<file path="src/rtl/regfile_write_scheduler.sv">
// Round-robin write-port scheduler for a 16-entry register file.
// Shares one write port between N requesters with a valid/ready handshake.
// Also runs a clear sequence that writes zero to all 16 addresses while
// requesters are held off. Every output to the register file is registered.
module regfile_write_scheduler #(
  parameter int W = 16,
  parameter int N = 3
) (
  input  logic             clk,
  input  logic             reset_asynchronous_n,
  input  logic [N-1:0]     req,
  input  logic [4*N-1:0]   req_address,
  input  logic [W*N-1:0]   req_data,
  output logic [N-1:0]     ready,
  input  logic             clear_start,
  output logic             busy,
  output logic             clear_done,
  output logic             rf_write_enable,
  output logic [3:0]       rf_write_address,
  output logic [W-1:0]     rf_write_data
);

  localparam int PW = (N > 1) ? $clog2(N) : 1;

  typedef enum logic {RUN, CLEAR} state_e;

  state_e          state_q, state_d;
  logic [3:0]      cnt_q, cnt_d;
  logic [PW-1:0]   last_grant_q, last_grant_d;
  logic            we_q, we_d;
  logic [3:0]      addr_q, addr_d;
  logic [W-1:0]    data_q, data_d;
  logic            busy_q, busy_d;
  logic            done_q, done_d;

  logic            grant_any;
  logic [PW-1:0]   grant_idx;
  logic [PW-1:0]   cand;

  // Round-robin search starting just after the last granted requester.
  always_comb begin
    // NOTE: every combinational output gets a default first so no path can leave it unassigned (no latch).
    grant_any = 1'b0;
    grant_idx = '0;
    cand      = '0;
    for (int off = 1; off <= N; off++) begin
      cand = PW'((int'(last_grant_q) + off) % N);
      if (!grant_any && req[cand]) begin
        grant_any = 1'b1;
        grant_idx = cand;
      end
    end
  end

  // Grant is only visible in RUN and is suppressed by a same-cycle clear request.
  always_comb begin
    ready = '0;
    if (state_q == RUN && !clear_start && grant_any) begin
      ready[grant_idx] = 1'b1;
    end
  end

  // Next-state logic: arbitrated writes in RUN, zero-fill walk in CLEAR.
  // The address-0 clear write is issued on the clear_start edge so that the
  // walk occupies exactly the 16 cycles after the request; the final CLEAR
  // cycle (counter 15) issues nothing and returns to RUN.
  always_comb begin
    state_d      = state_q;
    cnt_d        = cnt_q;
    last_grant_d = last_grant_q;
    we_d         = 1'b0;
    addr_d       = addr_q;
    data_d       = data_q;
    busy_d       = 1'b0;
    done_d       = 1'b0;
    case (state_q)
      RUN: begin
        if (clear_start) begin
          state_d = CLEAR;
          cnt_d   = 4'd0;
          busy_d  = 1'b1;
          we_d    = 1'b1;
          addr_d  = 4'd0;
          data_d  = '0;
        end else if (grant_any) begin
          we_d         = 1'b1;
          addr_d       = req_address[4*grant_idx +: 4];
          data_d       = req_data[W*grant_idx +: W];
          last_grant_d = grant_idx;
        end
      end
      CLEAR: begin
        cnt_d = cnt_q + 4'd1;
        if (cnt_q == 4'hF) begin
          state_d = RUN;
        end else begin
          busy_d = 1'b1;
          we_d   = 1'b1;
          addr_d = cnt_q + 4'd1;
          data_d = '0;
          done_d = (cnt_q == 4'hE);
        end
      end
      default: state_d = RUN;
    endcase
  end

  // State and registered outputs; reset aborts any clear in progress.
  always_ff @(posedge clk or negedge reset_asynchronous_n) begin
    if (!reset_asynchronous_n) begin
      state_q      <= RUN;
      cnt_q        <= 4'd0;
      last_grant_q <= PW'(N - 1);
      we_q         <= 1'b0;
      addr_q       <= 4'd0;
      data_q       <= '0;
      busy_q       <= 1'b0;
      done_q       <= 1'b0;
    end else begin
      // NOTE: non-blocking assignments so every flop samples pre-edge values.
      state_q      <= state_d;
      cnt_q        <= cnt_d;
      last_grant_q <= last_grant_d;
      we_q         <= we_d;
      addr_q       <= addr_d;
      data_q       <= data_d;
      busy_q       <= busy_d;
      done_q       <= done_d;
    end
  end

  assign busy             = busy_q;
  assign clear_done       = done_q;
  assign rf_write_enable  = we_q;
  assign rf_write_address = addr_q;
  assign rf_write_data    = data_q;

endmodule

</file>
<file path="config.mk">
export PLATFORM = asap7
export DESIGN_NAME = regfile_write_scheduler
export DESIGN_NICKNAME = d
export VERILOG_FILES = /design/src/rtl/regfile_write_scheduler.sv
export SDC_FILE = /design/constraint.sdc
export NUM_CORES = 1
export LEC_CHECK = 0
export ABC_AREA = 1
export BUFFER_PORTS_ARGS = -buffer_cell BUFx2_ASAP7_75t_R
export CORE_MARGIN = 1.2
export CORE_UTILIZATION = 51
export CORNER = BC
export DETAILED_ROUTE_END_ITERATION = 8
export PLACE_DENSITY_LB_ADDON = 0.08
export SYNTH_ARGS = -nofsm -noshare
export SYNTH_HDL_FRONTEND = slang
export SYNTH_SLANG_ARGS = --single-unit
export TNS_END_PERCENT = 20
</file>
<file path="constraint.sdc">
# times in ps, capacitances in fF
create_clock -name clk -period 236 [get_ports clk]
set_input_delay 0 -clock clk [delete_from_list [all_inputs] [get_ports clk]]
set_output_delay 0 -clock clk [all_outputs]
set_load 1 [all_outputs]
</file>
==> out/qor.yml, run 1 <==
sta:
  finalWorstSetupSlack_ps: -14.2
  drv_slew: 0
  maxSlewHeadroom: 0.678
  final-setup-viol-count: 23
  worst_slew_pin_slew_ps: 103
  fmax_mhz: 4000
  hold_violations: 0
  clock_skew_ps: 2.44
  rsz0062_at_grt: "yes"
  fin_crit_ps: 250
  finalCritPeriodShare: 1.06
  setup_tns_ps: -212
drt:
  routedWlPerCell_um: 2.38
  final_antenna_net_count: 0
  viasPerCell: 6.84
  firstDrtPassIters: 4
  num_vias: 4044
  drt_first_iter_violations: 88
  drt_wl_total_um: 1410
  drc_errors: 0
yosys:
  synthAdderAreaFrac: 0
  synth_top_area_frac: 0.364
  yosysTopAreaCell: "DFFASRHQNx1"
  ys_seq_elements: 29
  yosysWarnings: 1
  ys.flop_type: "DFFASRHQNx1"
  synth.area.top_cells: "DFFASRHQNx1, AOI21x1, OAI21x1, AOI22x1, AND3x1"
  synth-compound-area-share: 0.306
  synthSimpleGateAreaFrac: 0.208
  synth_async_sr_flop_share: 1.00
  synthXorXnorAreaFrac: 0.00579
  synthesis.area_um2: 30.2
  synth_most_common_cell: "INVx1"
  syn_inst: 230
  yosysUniqueCellTypes: 26
  syn-mean-instance-area_um2: 0.131
  synth_comb_area_leader: "compound AO/OA/AOI/OAI gates"
  yosysSeqAreaShare: 0.364
  synth_common_cells: "INVx1, DFFASRHQNx1, AOI21x1, OAI21x1, AND3x1"
global_route:
  grt_pass1_wl_um: 1560
  overflow: 0
  grt_pass1_vias: 3239
  grt_max_degree: 29
  track_usage: 0.123
placement:
  globalplace.congestion: 0.573
  port_buffers: 91
  dpl.hpwl_um: 569
finish:
  diodes: 0
  area_growth_pct: 79.1
  drive_above_1_share: 0.577
  finish.utilization: 0.975
  fin_nets: 602
power:
  vdd_ir_drop_max_v: 0.00672
  p_clk_frac: 0.095
  p_comb_frac: 0.711
  swShare: 0.475
  total_power_w: 0.00134
  p_per_area_nw_per_um2: 24800
  p_switching_w: 0.000637
  p_leak_nw: 31.7
  p_int_w: 0.000704
  pwr-share-seq: 0.194
clock_network:
  clockBufferDepth: 2
  clock-root-buffer: "BUFx2"
  htree_levels: 2
  cts_tree: "done"
  clock_latency_ps: 38
  cts_inserted_buffers: 5
  clock-sinks: 29
  clk_pin_slew_ps: 23
critical_path:
  crit_type: "reg2reg"
  worstSetupEndpointType: "flop"
  worstPathArrival_ps: 275
  cp-start-kind: "flop"
  crit_buf_inv: 4
  crit_slowest_cell: "DFFASRHQNx1"
  critPathTopFamily: "flip-flops"
  cp_cell_sequence: "XOR2x1, NOR2x1, INVx1, NAND2x1, NAND2x1, OAI21x1, BUFx6f, BUFx3, INVx1, OA21x2, OAI21x1, AOI21x1"
  cp_max_fo: 4
  critPathRequiredTime_ps: 261
  cp_slowest_stage_delay_ps: 58
outcome:
  status: "finished, violations left"
  failed_checks: "negative setup slack"
floorplanning:
  dieArea_um2: 102
  rows: 27
  initial_core_util: 0.544
  core_area_um2: 55.5
  die_width_um: 10.1
  ios: 92
  dieHeight_um: 10.1
hold_path:
  hold_class: "in2reg"
job:
  max-cap-violations: 0
-- metal layers --
layer | wire (um) | vias to the layer above | global-route usage
M4 | 229 | 119 | 0.0448
M5 | 128 | 0 | 0.0423
M3 | 706 | 560 | 0.268
M7 | 0 | - | 0
M1 | - | 1346 | -
M2 | 344 | 2019 | 0.240
M6 | 0 | 0 | 0
-- flip-flops by register name, indices dropped and copies added (netlist names) --
name and cells:
busy 1, clear_done 1, cnt_q 4, last_grant_q 2, rf_write_address 4, rf_write_data 16, rf_write_enable 1
-- final cells by class --
cell class | count | area (um2)
multi-input combinational | 147 | 16.1
timing repair buffer | 282 | 21.5
inverter | 42 | 1.94
tap | 54 | 1.57
tie | 29 | 1.27
clock inverter | 1 | 0.0729
sequential | 29 | 11.0
fill | 69 | 1.41
clock buffer | 7 | 0.612
-- placed cells by master, fill, tap and decap left out, types with 2 or more instances in the layout --
cell type,Yosys,layout
NOR2x2,1,4
AOI22x1,17,17
NAND2x1,13,11
INVx1,37,37
AND2x2,3,3
NOR2x1,20,17
BUFx3,0,26
AND2x4,2,2
NAND3x1,2,2
BUFx2,7,254
NAND2x2,0,2
AO21x1,11,11
AND3x1,22,22
OAI21x1,23,23
INVx2,4,4
TIEHIx1,1,29
AOI21x1,24,24
BUFx6f,1,7
DFFASRHQNx1,29,29
OA21x2,3,3
-- power by group through the flow --
stage / combinational [W] / clock (W) / sequential [W]
4_1_cts: 0.000822 / 0.000123 / 0.000253
5_1_grt: 0.000973 / 0.000132 / 0.000260
2_1_floorplan: 0.000581 / 0 / 0.000256
3_3_place_gp: 0.000694 / 0 / 0.000264
3_5_place_dp: 0.000699 / 0 / 0.000265
6_report: 0.000953 / 0.000128 / 0.000259
-- worst paths after layout --
path / from / end / slack (ps) / depth (start not counted)
hold / removal: req_address[7] / rf_write_address[3] / 6 / 6
max in group asynchronous: reset_asynchronous_n / rf_write_data[2] / 176 / 6
hold reg to reg: rf_write_address[3] / rf_write_address[3] / 50 / 3
min in group asynchronous: reset_asynchronous_n / last_grant_q[1] / 9 / 6
setup reg to reg: last_grant_q[1] / rf_write_address[1] / -14 / 12
setup / recovery: last_grant_q[1] / rf_write_address[1] / -14 / 12
-- what timing repair did --
action,CTS,global route
hold endpoints to repair,53,20
cloned,1,0
endpoints found under the setup margin,17,23
pin swaps,2,11
hold buffers,102,60
gates resized for setup,5,10
setup buffers,11,5
-- per-stage QoR --
step                hold WS, ps  setup WS, ps  cells  area (um2)
floorplan                 -25.8          9.81    258        31.4
global placement           13.3          2.64    404        39.2
detailed placement         13.4         -1.42    404        39.2
CTS                       -17.3        -0.114    526        48.9
global route               5.03         -19.2    591        54.1
finish                     6.21         -14.2    591        54.1
-- logic make-up after synthesis --
family | Yosys count
compound gates | 78
simple gates | 67
buf+inv | 54
flops | 29
xor+xnor | 1
other cells | 1
-- worst register-to-register path: stages (launching register included) --
cell and delay, ps:
DFFASRHQNx1 58, XOR2x1 32, NOR2x1 21, INVx1 13, NAND2x1 9, NAND2x1 15
OAI21x1 13, BUFx6f 17, BUFx3 16, INVx1 9, OA21x2 17, OAI21x1 9
AOI21x1 9
No activity file was read; power rests on OpenSTA's default activity.
==> inputs of run 2 (changes only) <==
Settings changed: ABC_CLOCK_PERIOD_IN_PS from default to 236, REMOVE_ABC_BUFFERS from default to 1.
==> out/qor.yml, run 2 (synthesized netlist as in run 1, its figures left out) <==
critical_path:
  critPathRequiredTime_ps: 236  # -25 ps
  reg2reg_to: "rf_write_data[6]"
  crit_end: "ready[0]"
  cp_common_cell: "NOR2x1"
  critPathLaunch: "last_grant_q[1]"
  crit_type: "reg2out"
  cp_cell_sequence: "INVx2, NOR2x1, BUFx3, NAND2x1, NAND2x1, NOR2x1, NAND2x1, OAI21x1, NOR2x1, INVx4, NOR2x1, BUFx2"
  reg2reg_slack_ps: -18  # -3 ps
  crit_buf_inv: 4  # unchanged
  reg2regPathDepth: 13  # +1
  reg2reg_from: "last_grant_q[1]"
  crit_cells: 12  # unchanged
  critPathTopFamily: "simple AND/OR/NAND/NOR gates"
  worstSetupEndpointType: "output pin"
  crit_slowest_cell: "DFFASRHQNx1"
  worstPathArrival_ps: 254  # -22 ps
  cp_max_fo: 4  # unchanged
  cp-start-kind: "flop"
  cp_slowest_stage_delay_ps: 56  # -2 ps
clock_network:
  htree_levels: 2  # unchanged
  clockBufferDepth: 2  # unchanged
  clk_pin_slew_ps: 25  # +2 ps
  cts_tree: "done"
  cts_inserted_buffers: 5  # unchanged
  clock_latency_ps: 37  # about the same
  clock-root-buffer: "BUFx2"
  clock-sinks: 29  # unchanged
floorplanning:
  initial_core_util: 0.544  # unchanged
  die_width_um: 10.1  # unchanged
  ios: 92  # unchanged
  core_area_um2: 55.5  # unchanged
  dieArea_um2: 102  # unchanged
  dieHeight_um: 10.1  # unchanged
  rows: 27  # unchanged
power:
  pwr-share-seq: 0.197  # +0.003
  p_switching_w: 0.000621  # -2.5%
  p_leak_nw: 30.8  # -2.9%
  p_clk_frac: 0.094  # about the same
  p_comb_frac: 0.709  # -0.002
  vdd_ir_drop_max_v: 0.00886  # +32%
  p_per_area_nw_per_um2: 24900  # +0.60%
  p_int_w: 0.000696  # -1.1%
  swShare: 0.471  # -0.00371
finish:
  fin_nets: 589  # -2.2%
  final_common_cell: "BUFx2"
  area_growth_pct: 74.9
  largest_register_ffs: 16  # unchanged
  finalInstanceArea_um2: 52.8  # -2.3%
  final_cell_mix: "BUFx2, INVx1, DFFASRHQNx1, TIEHIx1, AOI21x1"
  diodes: 0  # unchanged
  drive_above_1_share: 0.560  # -0.0171
global_route:
  grt_pass1_wl_um: 1510  # -2.8%
  grt_pass1_vias: 3205  # -1.0%
  track_usage: 0.120  # -0.00272
  overflow: 0  # unchanged
  grt_max_degree: 29  # unchanged
sta:
  worst_slew_pin_slew_ps: 98.2  # -4.99 ps
  rsz0062_at_grt: "yes"
  hold_ws_ps: -1.39  # -7.61 ps
  fmax_mhz: 3940  # -1.3%
  drv_slew: 0  # unchanged
  finalWorstSetupSlack_ps: -17.6  # -3.34 ps
  final-setup-viol-count: 23  # unchanged
  clock_skew_ps: 2.26  # -0.178 ps
  hold_violations: 4  # +4
  finalCritPeriodShare: 1.07  # +0.0142
  fin_crit_ps: 254  # +3.34 ps
  maxSlewHeadroom: 0.693  # +0.0156
drt:
  drt_first_iter_violations: 54  # -39%
  routedWlPerCell_um: 2.38  # -0.19%
  final_antenna_net_count: 0  # unchanged
  wl_m3_um: 718  # +1.7%
  dr_wl_m4_um: 196  # -14%
  dr.max_layer_used: "M6"
  viasPerCell: 6.71  # -2.0%
  drt_wl_total_um: 1370  # -2.6%
  num_vias: 3869  # -4.3%
  firstDrtPassIters: 4  # unchanged
  drc_errors: 0  # unchanged
  routedLengthm2_um: 330  # -4.1%
job:
  max-cap-violations: 0  # unchanged
outcome:
  status: "finished, violations left"
  failed_checks: "negative hold slack, negative setup slack"
placement:
  port_buffers: 91  # unchanged
  dpl_worst_slack_ps: 9.97  # +11.4 ps
  placed_area_um2: 39.5  # +0.59%
  globalplace.congestion: 0.572  # -0.30%
  dpl.hpwl_um: 565  # -0.77%
hold_path:
  hold_class: "in2reg"
run 2: cell types whose count changed in the layout (fill, tap and decap cells not counted), moves of 2 or more:
cell,before,now
BUFx2,254,246
BUFx3,26,22
NOR2x1,17,19
NOR2x2,4,2
run 2: power groups by stage:
| stage | clock network [W] | registers [W] | logic (W) |
|---|---|---|---|
| 3_3_place_gp | 0 | 0.000259 | 0.000717 |
| 4_1_cts | 0.000116 | 0.000255 | 0.000838 |
| 2_1_floorplan | 0 | 0.000263 | 0.000535 |
| 3_5_place_dp | 0 | 0.000260 | 0.000723 |
| 6_report | 0.000124 | 0.000259 | 0.000933 |
| 5_1_grt | 0.000127 | 0.000261 | 0.000956 |
run 2: routing by layer:
metal,up-vias,GRT usage
M5,2,0.0427
M1,1319,-
M6,0,0
M3,506,0.266
M2,1930,0.226
M7,-,0
M4,112,0.0468
run 2: worst register-to-register path, delay by kind of cell, from the launching register on:
family | cells | stage delay, ps
simple gates | 6 | 77
buf+inv | 5 | 76
flops | 1 | 56
compound gates | 2 | 32
run 2: worst min-delay path by stage:
stage / from / endpoint / slack, ps / cells after the start
floorplan: reset_asynchronous_n / last_grant_q[1] / -26 / 0
global placement: req_data[34] / rf_write_data[2] / 13 / 3
detailed placement: req_data[37] / rf_write_data[5] / 13 / 3
CTS: req_data[7] / rf_write_data[7] / -16 / 4
global route: req_data[27] / rf_write_data[11] / -2 / 5
finish: req_data[31] / rf_write_data[15] / -1 / 5
run 2: final cells by class:
class | instances | area, um2
Sequential cell | 29 | 11.0
Timing Repair Buffer | 269 | 20.4
Fill cell | 129 | 2.68
Inverter | 42 | 1.97
Clock buffer | 7 | 0.612
Multi-Input combinational cell | 147 | 16.0
Tie cell | 29 | 1.27
Tap cell | 54 | 1.57
run 2: per-stage QoR:
| step | power [W] | instances | hold slack [ps] | util | TNS (ps) |
|---|---|---|---|---|---|
| floorplan | 0.000798 | 246 | -25.8 | - | -1319 |
| detailed placement | 0.000982 | 404 | 13.3 | 0.711 | 0 |
| global route | 0.00134 | 577 | -2.39 | 0.952 | -417 |
| global placement | 0.000975 | 404 | 13.1 | 0.711 | 0 |
| CTS | 0.00121 | 527 | -16.2 | 0.883 | -50.6 |
| finish | 0.00132 | 577 | -1.39 | 0.952 | -305 |
run 2: repair_timing:
action                                  4_1_cts  5_1_grt
pin swaps                                     3        8
setup buffers                                14        2
hold buffers                                101       48
gates cloned                                  1        0
resized for setup                             1        4
hold endpoints to repair                     51       17
endpoints found under the setup margin        3       23
==> inputs of run 3 (changes only) <==
Settings changed: CORE_ASPECT_RATIO from default to 0.9.
==> out/qor.yml, run 3 (synthesized netlist as in run 1, its figures left out) <==
outcome:
  status: "finished, violations left"
  failed_checks: "negative setup slack"
finish:
  fillers: 108  # -16%
  drive_above_1_share: 0.580  # +0.0198
  largest_register_ffs: 16  # unchanged
  fin_nets: 596  # +1.2%
  area_growth_pct: 79.8
  ff_latch_area_um2: 11.0  # unchanged
  diodes: 0  # unchanged
  final_cell_mix: "BUFx2, INVx1, DFFASRHQNx1, TIEHIx1, AOI21x1"
  final_common_cell: "BUFx2"
  multi_input_area_um2: 16.4  # +2.7%
clock_network:
  cts_inserted_buffers: 5  # unchanged
  htree_levels: 2  # unchanged
  clock_latency_ps: 37  # about the same
  clk_pin_slew_ps: 22  # -2 ps
  clockBufferDepth: 2  # unchanged
  clock-sinks: 29  # unchanged
  cts_tree: "done"
  clock-root-buffer: "BUFx2"
sta:
  finalWorstSetupSlack_ps: -7.00  # +10.6 ps
  drv_slew: 0  # unchanged
  worst_slew_pin_slew_ps: 101  # +3.24 ps
  hold_ws_ps: 1.47  # +2.86 ps
  rsz0062_at_grt: "yes"
  fmax_mhz: 4120  # +4.3%
  clock_skew_ps: 2.79  # +0.528 ps
  hold_violations: 0  # -4
  finalCritPeriodShare: 1.03  # -0.0448
  fin_crit_ps: 243  # -10.6 ps
  maxSlewHeadroom: 0.683  # -0.0101
  final-setup-viol-count: 15  # -35%
drt:
  viasPerCell: 6.58  # -1.8%
  routedWlPerCell_um: 2.32  # -2.3%
  drc_errors: 0  # unchanged
  drt_wl_total_um: 1350  # -1.3%
  firstDrtPassIters: 4  # unchanged
  drt_first_iter_violations: 61  # +13%
  dr_wl_m4_um: 176  # -10%
  wl_m3_um: 747  # +4.0%
  num_vias: 3837  # -0.83%
  routedLengthm2_um: 331  # +0.30%
  final_antenna_net_count: 0  # unchanged
floorplanning:
  dieHeight_um: 9.70  # -3.9%
  core_area_um2: 56.5  # +1.8%
  dieArea_um2: 102  # about the same
  die_width_um: 10.5  # +4.1%
  ios: 92  # unchanged
  rows: 26  # -3.7%
  initial_core_util: 0.535  # -0.00941
critical_path:
  cp-start-kind: "flop"
  critPathRequiredTime_ps: 236  # about the same
  worstPathArrival_ps: 243  # -11 ps
  cp_max_fo: 4  # unchanged
  crit_type: "reg2out"
  reg2regPathDepth: 13  # unchanged
  worstSetupEndpointType: "output pin"
  reg2reg_slack_ps: -5  # +12 ps
hold_path:
  hold_class: "in2reg"
  hold_depth: 5  # unchanged
global_route:
  track_usage: 0.116  # -0.00420
  grt_pass1_vias: 3216  # +0.34%
  overflow: 0  # unchanged
  grt_max_degree: 29  # unchanged
  grt_pass1_wl_um: 1530  # +1.5%
power:
  p_per_area_nw_per_um2: 25500  # +2.2%
  p_leak_nw: 32.1  # +4.2%
  vdd_ir_drop_max_v: 0.00917  # +3.5%
placement:
  port_buffers: 91  # unchanged
  dpl.hpwl_um: 551  # -2.5%
  globalplace.congestion: 0.545  # -4.7%
  dpl_worst_slack_ps: 11.6  # +1.62 ps
job:
  max-cap-violations: 0  # unchanged
[run 3: timing repair]
item	CTS	global route
cloned	1	0
hold buffers	101	57
endpoints found under the hold margin	53	20
endpoints found under the setup margin	2	23
pin swaps	9	14
setup buffers	12	8
resized for setup	6	18
[run 3: stage by stage]
step / util / instances / power, W / TNS (ps) / cell area (um2)
finish: 0.962 / 583 / 0.00138 / -51.8 / 54.3
floorplan: - / 246 / 0.000798 / -1319 / 29.9
global route: 0.962 / 583 / 0.00141 / -157 / 54.3
global placement: 0.690 / 398 / 0.000958 / 0 / 39.0
detailed placement: 0.690 / 398 / 0.000964 / 0 / 39.0
CTS: 0.866 / 520 / 0.00126 / 0 / 48.9
[run 3: critical path, cell delays in order (launching register included)]
cell	delay [ps]
DFFASRHQNx1	53
BUFx3	21
INVx4	8
NOR2x2	10
NAND2x1	12
NAND2x1	9
NOR2x1	10
NAND2x1	11
OAI21x1	20
NOR2x1	17
INVx4	9
NOR2x1	9
BUFx3	14
[run 3: routing by layer]
| metal | global-route usage | share of wire | up-vias |
|---|---|---|---|
| M1 | - | - | 1332 |
| M2 | 0.218 | 0.24 | 1953 |
| M3 | 0.243 | 0.55 | 452 |
| M4 | 0.0473 | 0.13 | 100 |
| M5 | 0.0538 | 0.072 | 0 |
| M6 | 0 | 0 | 0 |
| M7 | 0 | 0 | - |
[run 3: worst paths after layout]
path | startpoint | endpoint
worst max-delay path | last_grant_q[0] | ready[0]
worst min-delay path | req_data[28] | rf_write_data[12]
max in group asynchronous | reset_asynchronous_n | cnt_q[3]
worst min register to register | rf_write_address[3] | rf_write_address[3]
worst max register to register | last_grant_q[0] | rf_write_data[11]
min in group asynchronous | reset_asynchronous_n | last_grant_q[1]
[run 3: where the power goes]
group          leakage (nW)  switching, W  internal [W]
combinational          28.2      0.000522      0.000436
clock                 0.750     0.0000709     0.0000948
sequential             3.13     0.0000389      0.000221
[run 3: layout make-up]
type | count | share of cell area
Multi-Input combinational cell | 147 | 0.302
Tap cell | 52 | 0.0279
Timing Repair Buffer | 276 | 0.390
Clock buffer | 8 | 0.0174
Inverter | 42 | 0.0365
Sequential cell | 29 | 0.202
Tie cell | 29 | 0.0234
